This design was run with a modified .lib file in place of the original IHP SG13G2 PDK's. Gate delays, capacitances and power were changed (see the excerpt below), so these are not the results of the original IHP SG13G2. The PDK's .lef, .gds and wire RC files are unchanged.

--- config.mk ---
export PLATFORM = ihp-sg13g2
export DESIGN_NAME = uart_rx_fifo
export DESIGN_NICKNAME = d
export VERILOG_FILES = /design/src/rtl/uart_rx_fifo.sv
export SDC_FILE = /design/constraint.sdc
export NUM_CORES = 1
export LEC_CHECK = 0
export BUFFER_PORTS_ARGS = -buffer_cell sg13g2_buf_2
export CORE_UTILIZATION = 60
export CTS_CLUSTER_DIAMETER = 150
export DETAILED_ROUTE_END_ITERATION = 7
export GPL_ROUTABILITY_DRIVEN = 0
export GPL_TIMING_DRIVEN = 0
export HOLD_SLACK_MARGIN = 0.15
export LIB_FILES = /design/modified/sg13g2_stdcell_typ_1p20V_25C.lib
export MAX_ROUTING_LAYER = Metal4
export PLACE_DENSITY = 0.78
export SLEW_MARGIN = 20
export SYNTH_ARGS = -nofsm -noshare
export SYNTH_HDL_FRONTEND = slang
export SYNTH_SLANG_ARGS = --single-unit
--- constraint.sdc ---
create_clock -name clk -period 1.24 [get_ports clk]
set_clock_uncertainty 0.05 [all_clocks]
set_input_delay 0.062 -clock clk [delete_from_list [all_inputs] [get_ports clk]]
set_output_delay 0.062 -clock clk [all_outputs]
set_load 0.01 [all_outputs]
--- src/rtl/uart_rx_fifo.sv ---
// UART receive FIFO: FWFT buffer of {break, frame_error, data} with sticky overflow.
// Optional registered level flag rx_thresh is enabled by defining UART_RX_FIFO_THRESH_EN.
module uart_rx_fifo #(
    parameter int DEPTH     = 16,
    parameter int THRESHOLD = 8
) (
    input  logic                       clk,
    input  logic                       rst_n,
    input  logic [7:0]                 wr_data,
    input  logic                       wr_valid,
    input  logic                       wr_frame_error,
    input  logic                       wr_break_valid,
    input  logic                       rd_en,
    output logic [7:0]                 rd_data,
    output logic                       rd_frame_error,
    output logic                       rd_break,
    output logic                       empty,
    output logic                       full,
    output logic [$clog2(DEPTH):0]     count,
    output logic                       overflow,
    input  logic                       clr_overflow,
    output logic                       rx_thresh
);
    localparam int AW = $clog2(DEPTH);
    localparam int CW = AW + 1;
    localparam logic [CW-1:0] CNT_ONE  = CW'(1);
    localparam logic [CW-1:0] CNT_FULL = CW'(DEPTH);
    localparam logic [AW-1:0] PTR_ONE  = AW'(1);

    if ((DEPTH < 2) || ((DEPTH & (DEPTH - 1)) != 0)) begin : g_bad_depth
        $error("uart_rx_fifo: DEPTH must be a power of two >= 2");
    end
    if ((THRESHOLD < 1) || (THRESHOLD > DEPTH)) begin : g_bad_thresh
        $error("uart_rx_fifo: THRESHOLD must be in 1..DEPTH");
    end

    logic [9:0]    mem [DEPTH];
    logic [AW-1:0] wr_ptr;
    logic [AW-1:0] rd_ptr;
    logic [CW-1:0] count_nxt;
    logic [9:0]    wr_entry;
    logic [9:0]    head;
    logic          push;
    logic          pop;
    logic          accept;
    logic          drop;

    assign push   = wr_valid | wr_break_valid;
    assign pop    = rd_en & ~empty;
    // A full FIFO still takes a push when the same cycle frees the head slot.
    assign accept = push & (~full | pop);
    // Coincident pulses keep the break and lose the byte, which counts as a loss.
    assign drop   = (push & ~accept) | (wr_valid & wr_break_valid);
    assign wr_entry = wr_break_valid ? 10'h200 : {1'b0, wr_frame_error, wr_data};

    always_comb begin
        count_nxt = count;
        if (accept && !pop) begin
            count_nxt = count + CNT_ONE;
        end else if (!accept && pop) begin
            count_nxt = count - CNT_ONE;
        end
    end

    always_ff @(posedge clk) begin
        if (accept) begin
            mem[wr_ptr] <= wr_entry;
        end
    end

    always_ff @(posedge clk or negedge rst_n) begin
        if (!rst_n) begin
            wr_ptr   <= '0;
            rd_ptr   <= '0;
            count    <= '0;
            empty    <= 1'b1;
            full     <= 1'b0;
            overflow <= 1'b0;
        end else begin
            if (accept) begin
                wr_ptr <= wr_ptr + PTR_ONE;
            end
            if (pop) begin
                rd_ptr <= rd_ptr + PTR_ONE;
            end
            count <= count_nxt;
            empty <= (count_nxt == '0);
            full  <= (count_nxt == CNT_FULL);
            if (drop) begin
                overflow <= 1'b1;
            end else if (clr_overflow) begin
                overflow <= 1'b0;
            end
        end
    end

`ifdef UART_RX_FIFO_THRESH_EN
    localparam logic [CW-1:0] CNT_THRESH = CW'(THRESHOLD);

    always_ff @(posedge clk or negedge rst_n) begin
        if (!rst_n) begin
            rx_thresh <= 1'b0;
        end else begin
            rx_thresh <= (count_nxt >= CNT_THRESH);
        end
    end
`else
    assign rx_thresh = 1'b0;
`endif

    assign head           = empty ? 10'h000 : mem[rd_ptr];
    assign rd_break       = head[9];
    assign rd_frame_error = head[8];
    assign rd_data        = head[7:0];

endmodule

--- ihp-sg13g2_excerpts/config.mk ---
# From ihp-sg13g2/config.mk (excerpt)
# The design's config.mk overrides what is set with ?=.
export DONT_USE_CELLS += \
sg13g2_lgcp_1 \
sg13g2_sighold \
sg13g2_slgcp_1 \
sg13g2_dfrbp_2
export CORE_MARGIN ?= 17.5
export PLACE_DENSITY ?= 0.65
export MIN_ROUTING_LAYER    ?= Metal2
export MAX_ROUTING_LAYER    ?= Metal5
--- ihp-sg13g2_excerpts/tech.lef ---
# From ihp-sg13g2/lef/sg13g2_tech.lef (excerpt)
LAYER Metal2
  TYPE ROUTING ;
  DIRECTION VERTICAL ;
  PITCH 0.48 ;
  WIDTH 0.20 ;
END Metal2
LAYER Metal3
  TYPE ROUTING ;
  DIRECTION HORIZONTAL ;
  PITCH 0.42 ;
  WIDTH 0.20 ;
END Metal3
LAYER Metal4
  TYPE ROUTING ;
  DIRECTION VERTICAL ;
  PITCH 0.48 ;
  WIDTH 0.20 ;
END Metal4
LAYER Metal5
  TYPE ROUTING ;
  DIRECTION HORIZONTAL ;
  PITCH 0.42 ;
  WIDTH 0.20 ;
END Metal5
# From ihp-sg13g2/lef/sg13g2_stdcell.lef (excerpt)
SITE CoreSite
  CLASS CORE ;
  SIZE 0.48 BY 3.78 ;
END CoreSite
--- ihp-sg13g2_excerpts/setRC.tcl ---
# From ihp-sg13g2/setRC.tcl (excerpt)
# kohm/um and pF/um, for estimates until the routed wires are extracted.
set_layer_rc -layer Metal2 -resistance 2.53519E-03 -capacitance 1.69121E-04
set_layer_rc -layer Metal3 -resistance 1.54329E-03 -capacitance 1.82832E-04
set_layer_rc -layer Metal4 -resistance 6.31424E-04 -capacitance 1.66454E-04
set_layer_rc -layer Metal5 -resistance 6.84051E-04 -capacitance 8.57431E-05
set_wire_rc -signal -resistance 2.07259E-03 -capacitance 1.73072E-04
set_wire_rc -clock -resistance 2.48603E-03 -capacitance 1.44812E-04
--- ihp-sg13g2_excerpts/modified/cells.lib ---
/* Modified .lib (not the original IHP SG13G2 values) */
/* An excerpt, not the whole library; the values are the modified ones that the flow read. Cells:
   for some kinds of gate, the type with the most total area after synthesis. It also covers part of
   the worst setup path after layout. Delay tables are given for some arcs of that path, cut to the
   rows and columns near its slews and loads. Where several tables fit an arc's edges, the slowest
   sets its delay; tables that set no delay on this path are left out. Further tables are examples,
   with their first few index points only. Everything else is left out. */
/* /design/modified/sg13g2_stdcell_typ_1p20V_25C.lib (modified) */
library (sg13g2_stdcell_typ_1p20V_25C) {
  delay_model : table_lookup;
  capacitive_load_unit (1,pf);
  leakage_power_unit : "1pW";
  time_unit : "1ns";
  voltage_unit : "1V";
  input_threshold_pct_fall : 50;
  input_threshold_pct_rise : 50;
  nom_voltage : 1.2;
  output_threshold_pct_fall : 50;
  output_threshold_pct_rise : 50;
  slew_lower_threshold_pct_fall : 20;
  slew_lower_threshold_pct_rise : 20;
  slew_upper_threshold_pct_fall : 80;
  slew_upper_threshold_pct_rise : 80;
  power_lut_template (POWER_7x7ds1) {
    variable_1 : input_transition_time;
    variable_2 : total_output_net_capacitance;
  }
  lu_table_template (TIMING_DELAY_7x7ds1) {
    variable_1 : input_net_transition;
    variable_2 : total_output_net_capacitance;
  }
  power_lut_template (passive_POWER_7x1ds1) {
    variable_1 : input_transition_time;
  }
  cell (sg13g2_a21oi_1) {
    area : 9.072;
    cell_leakage_power : 249.56;
    pin (Y) {
      direction : "output";
      function : "!((A1*A2)+B1)";
      timing () {
        related_pin : "B1";
        timing_sense : negative_unate;
        timing_type : combinational;
        when : "(A1 * !A2)";
        cell_fall (TIMING_DELAY_7x7ds1) {
          index_1 ("0.174, 0.3294");
          index_2 ("0.001, 0.0234, 0.039");
          values ( \
            "0.040619, 0.113164, 0.14548", \
            "0.0515114, 0.150932, 0.192323" \
          );
        }
      }
    }
    pin (A1) {
      direction : "input";
      capacitance : 0.00409893;
    }
    pin (A2) {
      direction : "input";
      capacitance : 0.00414731;
    }
    pin (B1) {
      direction : "input";
      capacitance : 0.00391447;
    }
  }
  cell (sg13g2_and2_1) {
    area : 9.072;
    cell_leakage_power : 178.893;
    pin (X) {
      direction : "output";
      function : "(A*B)";
      timing () {
        related_pin : "A";
        timing_sense : positive_unate;
        timing_type : combinational;
        cell_rise (TIMING_DELAY_7x7ds1) {
          index_1 ("0.0186, 0.0966");
          index_2 ("0.001, 0.0234, 0.039");
          values ( \
            "0.079557, 0.162098, 0.214542", \
            "0.118185, 0.201894, 0.254246" \
          );
        }
      }
    }
    pin (A) {
      direction : "input";
      capacitance : 0.00366129;
    }
    pin (B) {
      direction : "input";
      capacitance : 0.00365201;
    }
  }
  cell (sg13g2_buf_1) {
    area : 7.2576;
    cell_leakage_power : 232.769;
    pin (X) {
      direction : "output";
      function : "A";
    }
    pin (A) {
      direction : "input";
      capacitance : 0.00319138;
    }
  }
  cell (sg13g2_buf_2) {
    area : 9.072;
    pin (X) {
      direction : "output";
      function : "A";
      timing () {
        related_pin : "A";
        timing_sense : positive_unate;
        timing_type : combinational;
        cell_rise (TIMING_DELAY_7x7ds1) {
          index_1 ("0.0966, 0.174, 0.3294, 0.6408");
          index_2 ("0.001, 0.0468");
          values ( \
            "0.0925733, 0.163076", \
            "0.116556, 0.188525", \
            "0.151264, 0.22742", \
            "0.198928, 0.284872" \
          );
        }
      }
    }
    pin (A) {
      direction : "input";
      capacitance : 0.00369316;
    }
  }
  cell (sg13g2_dfrbpq_1) {
    area : 48.9888;
    cell_leakage_power : 975.086;
    pin (Q) {
      direction : "output";
      function : "IQ";
    }
    pin (CLK) {
      direction : "input";
      capacitance : 0.00335131;
      internal_power () {
        rise_power (passive_POWER_7x1ds1) {
          index_1 ("0.0186, 0.0966, 0.174");
          values ( \
            "0.00817463, 0.00788877, 0.00790831" \
          );
        }
      }
    }
    pin (D) {
      direction : "input";
      capacitance : 0.00171774;
    }
    pin (RESET_B) {
      direction : "input";
      capacitance : 0.00615486;
    }
    ff (IQ,IQN) {
      clear : "RESET_B'";
      clocked_on : "CLK";
      next_state : "D";
    }
  }
  cell (sg13g2_dfrbpq_2) {
    area : 50.8032;
    pin (Q) {
      direction : "output";
      function : "IQ";
      timing () {
        related_pin : "CLK";
        timing_sense : non_unate;
        timing_type : rising_edge;
        cell_fall (TIMING_DELAY_7x7ds1) {
          index_1 ("0.0186, 0.0966, 0.174");
          index_2 ("0.001, 0.0468");
          values ( \
            "0.131769, 0.181044", \
            "0.161455, 0.210672", \
            "0.181454, 0.230667" \
          );
        }
      }
    }
    pin (CLK) {
      direction : "input";
      capacitance : 0.00336266;
    }
    pin (D) {
      direction : "input";
      capacitance : 0.00172217;
    }
    pin (RESET_B) {
      direction : "input";
      capacitance : 0.00620817;
    }
    ff (IQ,IQN) {
      clear : "RESET_B'";
      clocked_on : "CLK";
      next_state : "D";
    }
  }
  cell (sg13g2_inv_1) {
    area : 5.4432;
    cell_leakage_power : 83.1642;
    pin (Y) {
      direction : "output";
      function : "!(A)";
      timing () {
        related_pin : "A";
        timing_sense : negative_unate;
        timing_type : combinational;
        cell_rise (TIMING_DELAY_7x7ds1) {
          index_1 ("0.0186, 0.0966");
          index_2 ("0.001, 0.0234, 0.039");
          values ( \
            "0.0199478, 0.08235, 0.124293", \
            "0.0386384, 0.123558, 0.167172" \
          );
        }
      }
    }
    pin (A) {
      direction : "input";
      capacitance : 0.0029248;
    }
  }
  cell (sg13g2_mux2_1) {
    area : 18.144;
    cell_leakage_power : 369.509;
    pin (X) {
      direction : "output";
      function : "(!S*A0)+(S*A1)";
      timing () {
        related_pin : "A0";
        timing_sense : positive_unate;
        timing_type : combinational;
        cell_rise (TIMING_DELAY_7x7ds1) {
          index_1 ("0.0186, 0.0966, 0.174");
          index_2 ("0.001, 0.0234");
          values ( \
            "0.0521009, 0.0986729", \
            "0.0755211, 0.122313", \
            "0.0914583, 0.138839" \
          );
        }
      }
      internal_power () {
        related_pin : "S";
        rise_power (POWER_7x7ds1) {
          index_1 ("0.0186, 0.0966");
          index_2 ("0.001, 0.0234");
          values ( \
            "0.00998445, 0.0104031", \
            "0.00988397, 0.0102814" \
          );
        }
      }
    }
    pin (A0) {
      direction : "input";
      capacitance : 0.00305861;
    }
    pin (A1) {
      direction : "input";
      capacitance : 0.00317307;
    }
    pin (S) {
      direction : "input";
      capacitance : 0.00555534;
    }
  }
  cell (sg13g2_nand2_1) {
    area : 7.2576;
    cell_leakage_power : 99.1196;
    pin (Y) {
      direction : "output";
      function : "!(A*B)";
    }
    pin (A) {
      direction : "input";
      capacitance : 0.00288593;
    }
    pin (B) {
      direction : "input";
      capacitance : 0.00297812;
    }
  }
  cell (sg13g2_nand2_2) {
    area : 10.8864;
    pin (Y) {
      direction : "output";
      function : "!(A*B)";
      timing () {
        related_pin : "A";
        timing_sense : negative_unate;
        timing_type : combinational;
        cell_rise (TIMING_DELAY_7x7ds1) {
          index_1 ("0.0186, 0.0966");
          index_2 ("0.078, 0.1296");
          values ( \
            "0.120961, 0.187589", \
            "0.162034, 0.229015" \
          );
        }
      }
    }
    pin (A) {
      direction : "input";
      capacitance : 0.00559162;
    }
    pin (B) {
      direction : "input";
      capacitance : 0.00571313;
    }
  }
  cell (sg13g2_nor2_1) {
    area : 7.2576;
    cell_leakage_power : 87.0697;
    pin (Y) {
      direction : "output";
      function : "!(A+B)";
    }
    pin (A) {
      direction : "input";
      capacitance : 0.00392248;
    }
    pin (B) {
      direction : "input";
      capacitance : 0.00376559;
    }
  }
  cell (sg13g2_nor2_2) {
    area : 10.8864;
    pin (Y) {
      direction : "output";
      function : "!(A+B)";
      timing () {
        related_pin : "A";
        timing_sense : negative_unate;
        timing_type : combinational;
        cell_fall (TIMING_DELAY_7x7ds1) {
          index_1 ("0.174, 0.3294");
          index_2 ("0.001, 0.0234");
          values ( \
            "0.0687669, 0.130569", \
            "0.0895377, 0.174986" \
          );
        }
      }
    }
    pin (A) {
      direction : "input";
      capacitance : 0.00748628;
    }
    pin (B) {
      direction : "input";
      capacitance : 0.00722957;
    }
  }
  cell (sg13g2_o21ai_1) {
    area : 9.072;
    cell_leakage_power : 189.96;
    pin (Y) {
      direction : "output";
      function : "!((A1+A2)*B1)";
      timing () {
        related_pin : "A2";
        timing_sense : negative_unate;
        timing_type : combinational;
        cell_rise (TIMING_DELAY_7x7ds1) {
          index_1 ("0.0186, 0.0966, 0.174");
          index_2 ("0.001, 0.0234");
          values ( \
            "0.0473719, 0.175255", \
            "0.0711969, 0.204114", \
            "0.087919, 0.232304" \
          );
        }
      }
      internal_power () {
        related_pin : "B1";
        rise_power (POWER_7x7ds1) {
          index_1 ("0.0186, 0.0966, 0.174");
          index_2 ("0.001, 0.0234");
          values ( \
            "0.00122556, 0.00159721", \
            "0.00111457, 0.0014264", \
            "0.00122187, 0.00132172" \
          );
        }
      }
    }
    pin (A1) {
      direction : "input";
      capacitance : 0.00384357;
    }
    pin (A2) {
      direction : "input";
      capacitance : 0.00380828;
    }
    pin (B1) {
      direction : "input";
      capacitance : 0.00365898;
    }
  }
  cell (sg13g2_or2_1) {
    area : 9.072;
    cell_leakage_power : 175.789;
    pin (X) {
      direction : "output";
      function : "(A+B)";
      timing () {
        related_pin : "A";
        timing_sense : positive_unate;
        timing_type : combinational;
        cell_rise (TIMING_DELAY_7x7ds1) {
          index_1 ("0.0186, 0.0966, 0.174");
          index_2 ("0.001, 0.0234");
          values ( \
            "0.0603124, 0.130905", \
            "0.100078, 0.17123", \
            "0.125722, 0.197804" \
          );
        }
      }
    }
    pin (A) {
      direction : "input";
      capacitance : 0.00241938;
    }
    pin (B) {
      direction : "input";
      capacitance : 0.00225118;
    }
  }
  cell (sg13g2_tiehi) {
    area : 7.2576;
    cell_leakage_power : 126.584;
    pin (L_HI) {
      direction : "output";
      function : "1";
    }
  }
  cell (sg13g2_xnor2_1) {
    area : 14.5152;
    cell_leakage_power : 282.412;
    pin (Y) {
      direction : "output";
      function : "!(A^B)";
      timing () {
        related_pin : "A";
        timing_sense : non_unate;
        timing_type : combinational;
        cell_rise (TIMING_DELAY_7x7ds1) {
          index_1 ("0.0186, 0.0966, 0.174");
          index_2 ("0.001, 0.0234, 0.039");
          values ( \
            "0.0467806, 0.160317, 0.237658", \
            "0.0704665, 0.187981, 0.265636", \
            "0.0851806, 0.211876, 0.290201" \
          );
        }
      }
    }
    pin (A) {
      direction : "input";
      capacitance : 0.0053407;
    }
    pin (B) {
      direction : "input";
      capacitance : 0.00483389;
    }
  }
}
Results with the modified .lib:
Word level (Yosys, flattened, before mapping)
Memory sizes are Yosys's and may differ from the RTL's.
Index checks and enable logic that the tools add are counted.
{"block": "totals", "reg_bits": 16, "mem_bits_rw": 160, "input_bits": 15, "output_inout_bits": 19, "elab_cells": 36, "memories": 1}
{"name": "mem", "depth": 16, "width": 10, "rd": 1, "rd_ports_with_merged_regs": 0, "wr": 1, "line_no": "37", "text": "logic [9:0] mem [DEPTH];"}
{"block": "op_classes", "add_sub_neg": 4, "n_eq_ne": 1, "mux": 8, "bitwise": 10, "n_reduce_logical": 6}
{"operator": "$mux 10", "n": 2}
{"operator": "$mux 5", "n": 2}
{"operator": "$add 4x1->4 const B", "n": 2}
{"operator": "$add 5x1->5 const B", "n": 1}
{"operator": "$eq 5x5->1 const B", "n": 1}
{"operator": "$logic_not 5->1", "n": 1}
{"operator": "$sub 5x1->5 const B", "n": 1}
{"operator": "$and 1x1->1", "n": 4}
{"operator": "$mux 1", "n": 4}
{"operator": "$not 1->1", "n": 3}
{"operator": "$or 1x1->1", "n": 3}
{"operator": "$logic_and 1x1->1", "n": 2}
{"operator": "$logic_not 1->1", "n": 2}
{"operator": "$reduce_bool 2->1", "n": 1}

Longest topological paths before layout
{"block": "logic_depth", "word_depth": 9, "ltp_mapped": 8, "ltp_nobuf": 5}

Worst setup path before layout
Ideal clock, no wire load.
{"block": "synth_timing", "kind": "flip-flop to flip-flop", "start": "register empty", "end": "memory mem[6][0]", "setup_ps": 91, "arrival_ps": 1004, "required_ps": 1099, "path_slack_ps": 94, "stages_incl_launch_ff": 8, "period_less_slack_ps": 1146, "cell_sequence": "dfrbpq_1 > nand2_2 > buf_4 > a221oi_1 > nor2b_2 > nand3_1 > buf_4 > mux2_1"}
{"block": "synth_between", "elab_chain_cells": 6}
{"item": "from (decl)", "line_no": "17", "text": "output logic empty,"}
{"item": "from (signal assigned)", "line_no": "87", "text": "empty <= (count_nxt == '0);"}
{"item": "$not 1->1", "line_no": "49", "text": "assign pop = rd_en & ~empty;"}
{"item": "$and 1x1->1", "line_no": "49"}
{"item": "$or 1x1->1", "line_no": "51", "text": "assign accept = push & (~full | pop);"}
{"item": "$and 1x1->1", "line_no": "51"}
{"item": "$mux 1", "line_no": "66", "text": "if (accept) begin"}
{"item": "$mux 1 (implied by the code)", "line_no": "67", "text": "mem[wr_ptr] <= wr_entry;"}
{"item": "to (decl)", "line_no": "37"}
No other way between the ends.

Worst setup path after layout
{"block": "layout_timing", "start": "register rd_ptr[1]", "end": "output port rd_data[2]"}
{"block": "layout_between", "elab_chain_cells": 2}
{"item": "from (decl)", "line_no": "39", "text": "logic [AW-1:0] rd_ptr;"}
{"item": "from (signal assigned)", "line_no": "84", "text": "rd_ptr <= rd_ptr + PTR_ONE;"}
{"item": "$mem_v2 16x10"}
{"item": "$mux 10", "line_no": "111", "text": "assign head = empty ? 10'h000 : mem[rd_ptr];"}
{"item": "to (decl)", "line_no": "14", "text": "output logic [7:0] rd_data,"}
No other way between the ends.

Cells and area after synthesis, for the excerpt's cell types
{"cell": "dfrbpq_1", "n": 176, "area_um2": 8622.0}
{"cell": "mux2_1", "n": 100, "area_um2": 1814.4}
{"cell": "o21ai_1", "n": 91, "area_um2": 825.6}
{"cell": "nand2_1", "n": 100, "area_um2": 725.8}
{"cell": "buf_1", "n": 39, "area_um2": 283.0}
{"cell": "nor2_1", "n": 26, "area_um2": 188.7}
{"cell": "xnor2_1", "n": 10, "area_um2": 145.2}
{"cell": "a21oi_1", "n": 15, "area_um2": 136.1}
{"cell": "buf_2", "n": 11, "area_um2": 99.8}
{"cell": "and2_1", "n": 4, "area_um2": 36.3}
{"cell": "or2_1", "n": 4, "area_um2": 36.3}
{"cell": "inv_1", "n": 5, "area_um2": 27.2}
{"cell": "nand2_2", "n": 1, "area_um2": 10.9}
{"cell": "tiehi", "n": 1, "area_um2": 7.3}
{"cell": "other types (15)", "n": 108, "area_um2": 1950.0}
{"cell": "all cells", "n": 691, "area_um2": 14908.5}

Worst setup path after layout, arc by arc
Extracted parasitics: loads include the wires, and delays are computed at the effective capacitance, not at the whole load.
{"block": "layout_launch", "kind": "flip-flop to output port", "launch_clk_at_ns": 0.4282}
{"cell": "dfrbpq_2", "arc": "CLK -> Q", "edges": "rise -> fall", "wire_delay_in_ns": 0.0000, "input_transition_ns": 0.0292, "load_pF": 0.0176, "cell_delay_ns": 0.1535}
{"cell": "buf_8", "arc": "A -> X", "edges": "fall -> fall", "wire_delay_in_ns": 0.0002, "input_transition_ns": 0.0314, "load_pF": 0.0470, "cell_delay_ns": 0.0839}
{"cell": "buf_16", "arc": "A -> X", "edges": "fall -> fall", "wire_delay_in_ns": 0.0016, "input_transition_ns": 0.0321, "load_pF": 0.0636, "cell_delay_ns": 0.0792}
{"cell": "nand2_2", "arc": "A -> Y", "edges": "fall -> rise", "wire_delay_in_ns": 0.0026, "input_transition_ns": 0.0274, "load_pF": 0.0898, "cell_delay_ns": 0.1396}
{"cell": "nor2_2", "arc": "A -> Y", "edges": "rise -> fall", "wire_delay_in_ns": 0.0021, "input_transition_ns": 0.1781, "load_pF": 0.0100, "cell_delay_ns": 0.0942}
{"cell": "nor3_2", "arc": "C -> Y", "edges": "fall -> rise", "wire_delay_in_ns": 0.0001, "input_transition_ns": 0.0596, "load_pF": 0.0288, "cell_delay_ns": 0.2023}
{"cell": "a21oi_1", "arc": "B1 -> Y", "edges": "rise -> fall", "wire_delay_in_ns": 0.0010, "input_transition_ns": 0.2286, "load_pF": 0.0074, "cell_delay_ns": 0.0680}
{"cell": "o21ai_1", "arc": "A2 -> Y", "edges": "fall -> rise", "wire_delay_in_ns": 0.0001, "input_transition_ns": 0.0604, "load_pF": 0.0207, "cell_delay_ns": 0.1749}
{"cell": "buf_2", "arc": "A -> X", "edges": "rise -> rise", "wire_delay_in_ns": 0.0006, "input_transition_ns": 0.1881, "load_pF": 0.0155, "cell_delay_ns": 0.1424}
{"block": "layout_capture", "arrival_ns": 1.5749, "required_ns": 1.1280, "path_slack_ns": -0.4469}

Results with the modified .lib:
==> metrics.md <==
| Metric | Value |
|---|---|
| Max-slew violations | 0 |
| RSZ-0062 raised after global routing | true |
| PD cells | 1240 nW/um^2 |
| Clk root buf | buf_8 |
| Critical path buffer and inverter count | 3 |
| Slew HR | 79.6% |
| Net Sw Power | 8.65 mW |
| Slew @ Worst Pin | 512 ps |
| Failing checks | fanout limit, setup timing |
| Chip width | 193 um |
| Share of layout cells above drive strength 1 | 30.7% |
| Post-Layout Cell Count | 1069 |
| Nets@finish | 1070 |
| Ports | 34 |
| Peak Freq | 593 MHz |
| Post-route DRC | 0 |
| Final setup TNS | -50240 ps |
| H-tree lvl count | 5 |
| WP data required | 1130 ps |
| Logic pwr share | 39.6% |
| First-pass GRT wire length | 54300 um |
| Total clock sinks | 176 |
| Fin crit share | 136% |
| Post-synthesis register bit count | 176 |
| Ys flop type | dfrbpq_1 |
| WL/cell | 41.4 um |
| Clock network fraction of total power | 25.5% |
| DRT Pass-1 Iters | 5 |
| Clk Latency, worst-skew pair | 430 ps |
| Slowest stage delay, CP | 200 ps |
| Internal | 17.9 mW |
| TritonCTS clock tree | built |
| Outcome | complete, but fails checks |
| Final setup viols | 172 |
| Top delay family on crit path | simple AND/OR/NAND/NOR gates |
| Post-Syn Instances | 691 |
| Initial antenna violation count | 0 |
| Mapped Avg Cell Area | 21.6 um^2 |
| Switching power share of the total | 32.5% |
| Hold Vio Cnt, Final | 0 |
| Antenna viol nets, final | 0 |
| Clock slew at the register clock pins of the worst setup and hold paths | 30 ps |
| Slowest CP cell | nor3_2 |
| Yosys warnings | 1 |
| Placed Cells | 928 |
| Pwr Total | 26.6 mW |
| Port Buf Inserts | 32 |
| Power share of the sequential group | 34.9% |
| Largest net degree at the start of global routing | 17 |
| Cell area after synthesis | 14900 um^2 |
| CP Launch Type | register |
| P&R area growth vs syn | 43.9% |
| Worst ir drop on vdd | 0.0211 V |
| Total grt overflow | 0 |
| Sequential element share of the synthesized area | 57.8% |
| Crit end category | output pin |
| Max-cap violation count | 0 |
| Ant diodes | 0 |
| Core ar. | 24300 um^2 |
| Max FO, Critical Path | 8 |
| CTS Buf Count | 49 |
| Place WS | -696 ps |
| Aggregate routed wire length | 44200 um |
| DIE AREA | 37100 um^2 |
| Detail Placement HPWL | 23500 um |
| Crit Path Category | register to output pin |
| Initial Util | 61.3% |
| Tightest hold margin | 180 ps |
| Row count | 41 |
| Pleak | 855 nW |
| Max Root-Sink Buffers | 3 |
| HP Class | register to register |
| Initial drt markers | 816 |
| Crit-path cells | buf_8 > buf_16 > nand2_2 > nor2_2 > nor3_2 > a21oi_1 > o21ai_1 > buf_2 |
| Post-synthesis cell type count | 29 |
| Vias/cell | 7.09 |
| Vias in the first global route | 6976 |
| Pins over their fanout limit | 1 |
| Die Y | 193 um |
| Fin crit period | 1690 ps |
| Final worst slack | -447 ps |
| Worst EP arrival | 1570 ps |
| DR vias | 7581 |
| GRT Resource Usage Total | 18.4% |
| Tap cells | 0 |
Yosys cell counts (all sizes together) (4+ instances only):
library cell	count	area, um^2
a21oi	15	136
a22oi	12	130
and2	4	36.3
buf	56	470
dfrbpq	176	8620
inv	5	27.2
mux2	100	1810
mux4	30	1140
nand2	101	737
nand2b	4	36.3
nand3	10	90.7
nor2	26	189
nor2b	15	140
nor3	19	172
o21ai	91	826
or2	4	36.3
xnor2	10	145
per-layer routing:
layer   global-route usage [%]  routed length, um  up-vias  share of wire [%]
Metal1                       -                  -     3198                  -
Metal4                    2.62               5880        0                 13
Metal3                    19.2              17000      635                 38
Metal2                    33.3              21400     3748                 48
Metal5                       -                  0        -                  0
metrics by stage:
stage / area (um^2) / util [%]
2_1_floorplan: 16100 / -
3_3_place_gp: 16400 / 67.2
3_5_place_dp: 16700 / 68.6
4_1_cts: 20300 / 83.5
5_1_grt: 21500 / 88.2
6_report: 21500 / 88.2
area by class of cell:
class / instances / area [um^2]
Clock buffer: 65 / 1650
Multi-Input combinational cell: 452 / 6210
Inverter: 5 / 29.0
Fill cell: 541 / 2870
Timing Repair Buffer: 159 / 2930
Sequential cell: 176 / 8630
Tie cell: 161 / 1170
Buffer: 51 / 842
cell usage in the layout, fill, tap and decap left out, drive strengths merged, types with 12 or more instances in the layout:
| cell | n |
|---|---|
| nand2 | 101 |
| mux2 | 100 |
| nor3 | 19 |
| dfrbpq | 176 |
| tiehi | 160 |
| dlygate4sd3 | 19 |
| o21ai | 91 |
| a21oi | 15 |
| a22oi | 12 |
| nor2b | 15 |
| mux4 | 30 |
| nor2 | 26 |
| buf | 255 |
timing repair:
action	4_1_cts	5_1_grt
endpoints found under the setup margin	159	179
gates resized for setup	230	120
pin swaps	25	40
hold buffers	20	2
setup buffers	32	31
gates cloned	0	0
hold endpoints to repair	168	10
registers in the layout (all words and copies together), names as in the netlist:
signal,cells
mem,160
count,5
rd_ptr,4
wr_ptr,4
empty,1
full,1
overflow,1
tightest hold or removal path, delay by kind of cell (launching register included):
kind	cells	cell delay (ps)
AOI/OAI and AO/OA	1	30
DFF	1	150
and+or+nand+nor	1	30
worst paths after layout:
| check | cells after the start | from | endpoint | slack, ps |
|---|---|---|---|---|
| max | 8 | rd_ptr[1]$_DFFE_PN0P_ | rd_data[2] | -450 |
| min | 2 | mem[15][1]$_DFFE_PP_ | mem[15][1]$_DFFE_PP_ | 180 |
| max reg2reg | 11 | empty$_DFF_PN1_ | mem[12][1]$_DFFE_PP_ | -400 |
| min reg2reg | 2 | mem[15][1]$_DFFE_PP_ | mem[15][1]$_DFFE_PP_ | 180 |
| max in group asynchronous | 4 | rst_n | count[1]$_DFF_PN0_ | 370 |
| min in group asynchronous | 3 | rst_n | rd_ptr[2]$_DFFE_PN0P_ | 410 |
logic make-up (layout without fill, tap and decap cells):
kind of cell / after synthesis / count (layout) / synth area share, %
xor gates and xnor gates: 12 / 12 / 1.17
buffers and inverters: 61 / 280 / 3.33
muxes: 130 / 130 / 19.8
AOI/OAI and AO/OA: 120 / 120 / 7.52
DFF: 176 / 176 / 57.8
and+or+nand+nor: 190 / 190 / 10.2
other: 2 / 161 / 0.0974
power groups by stage:
stage               clock network [mW]  logic (mW)  registers (mW)
floorplan                            0        4.97            8.69
global placement                     0        6.52            8.84
detailed placement                   0        6.95            8.99
CTS                               6.60        8.77            9.02
global route                      7.00        10.9            9.39
finish                            6.78        10.5            9.28
Power figures use the tool's default switching activity.
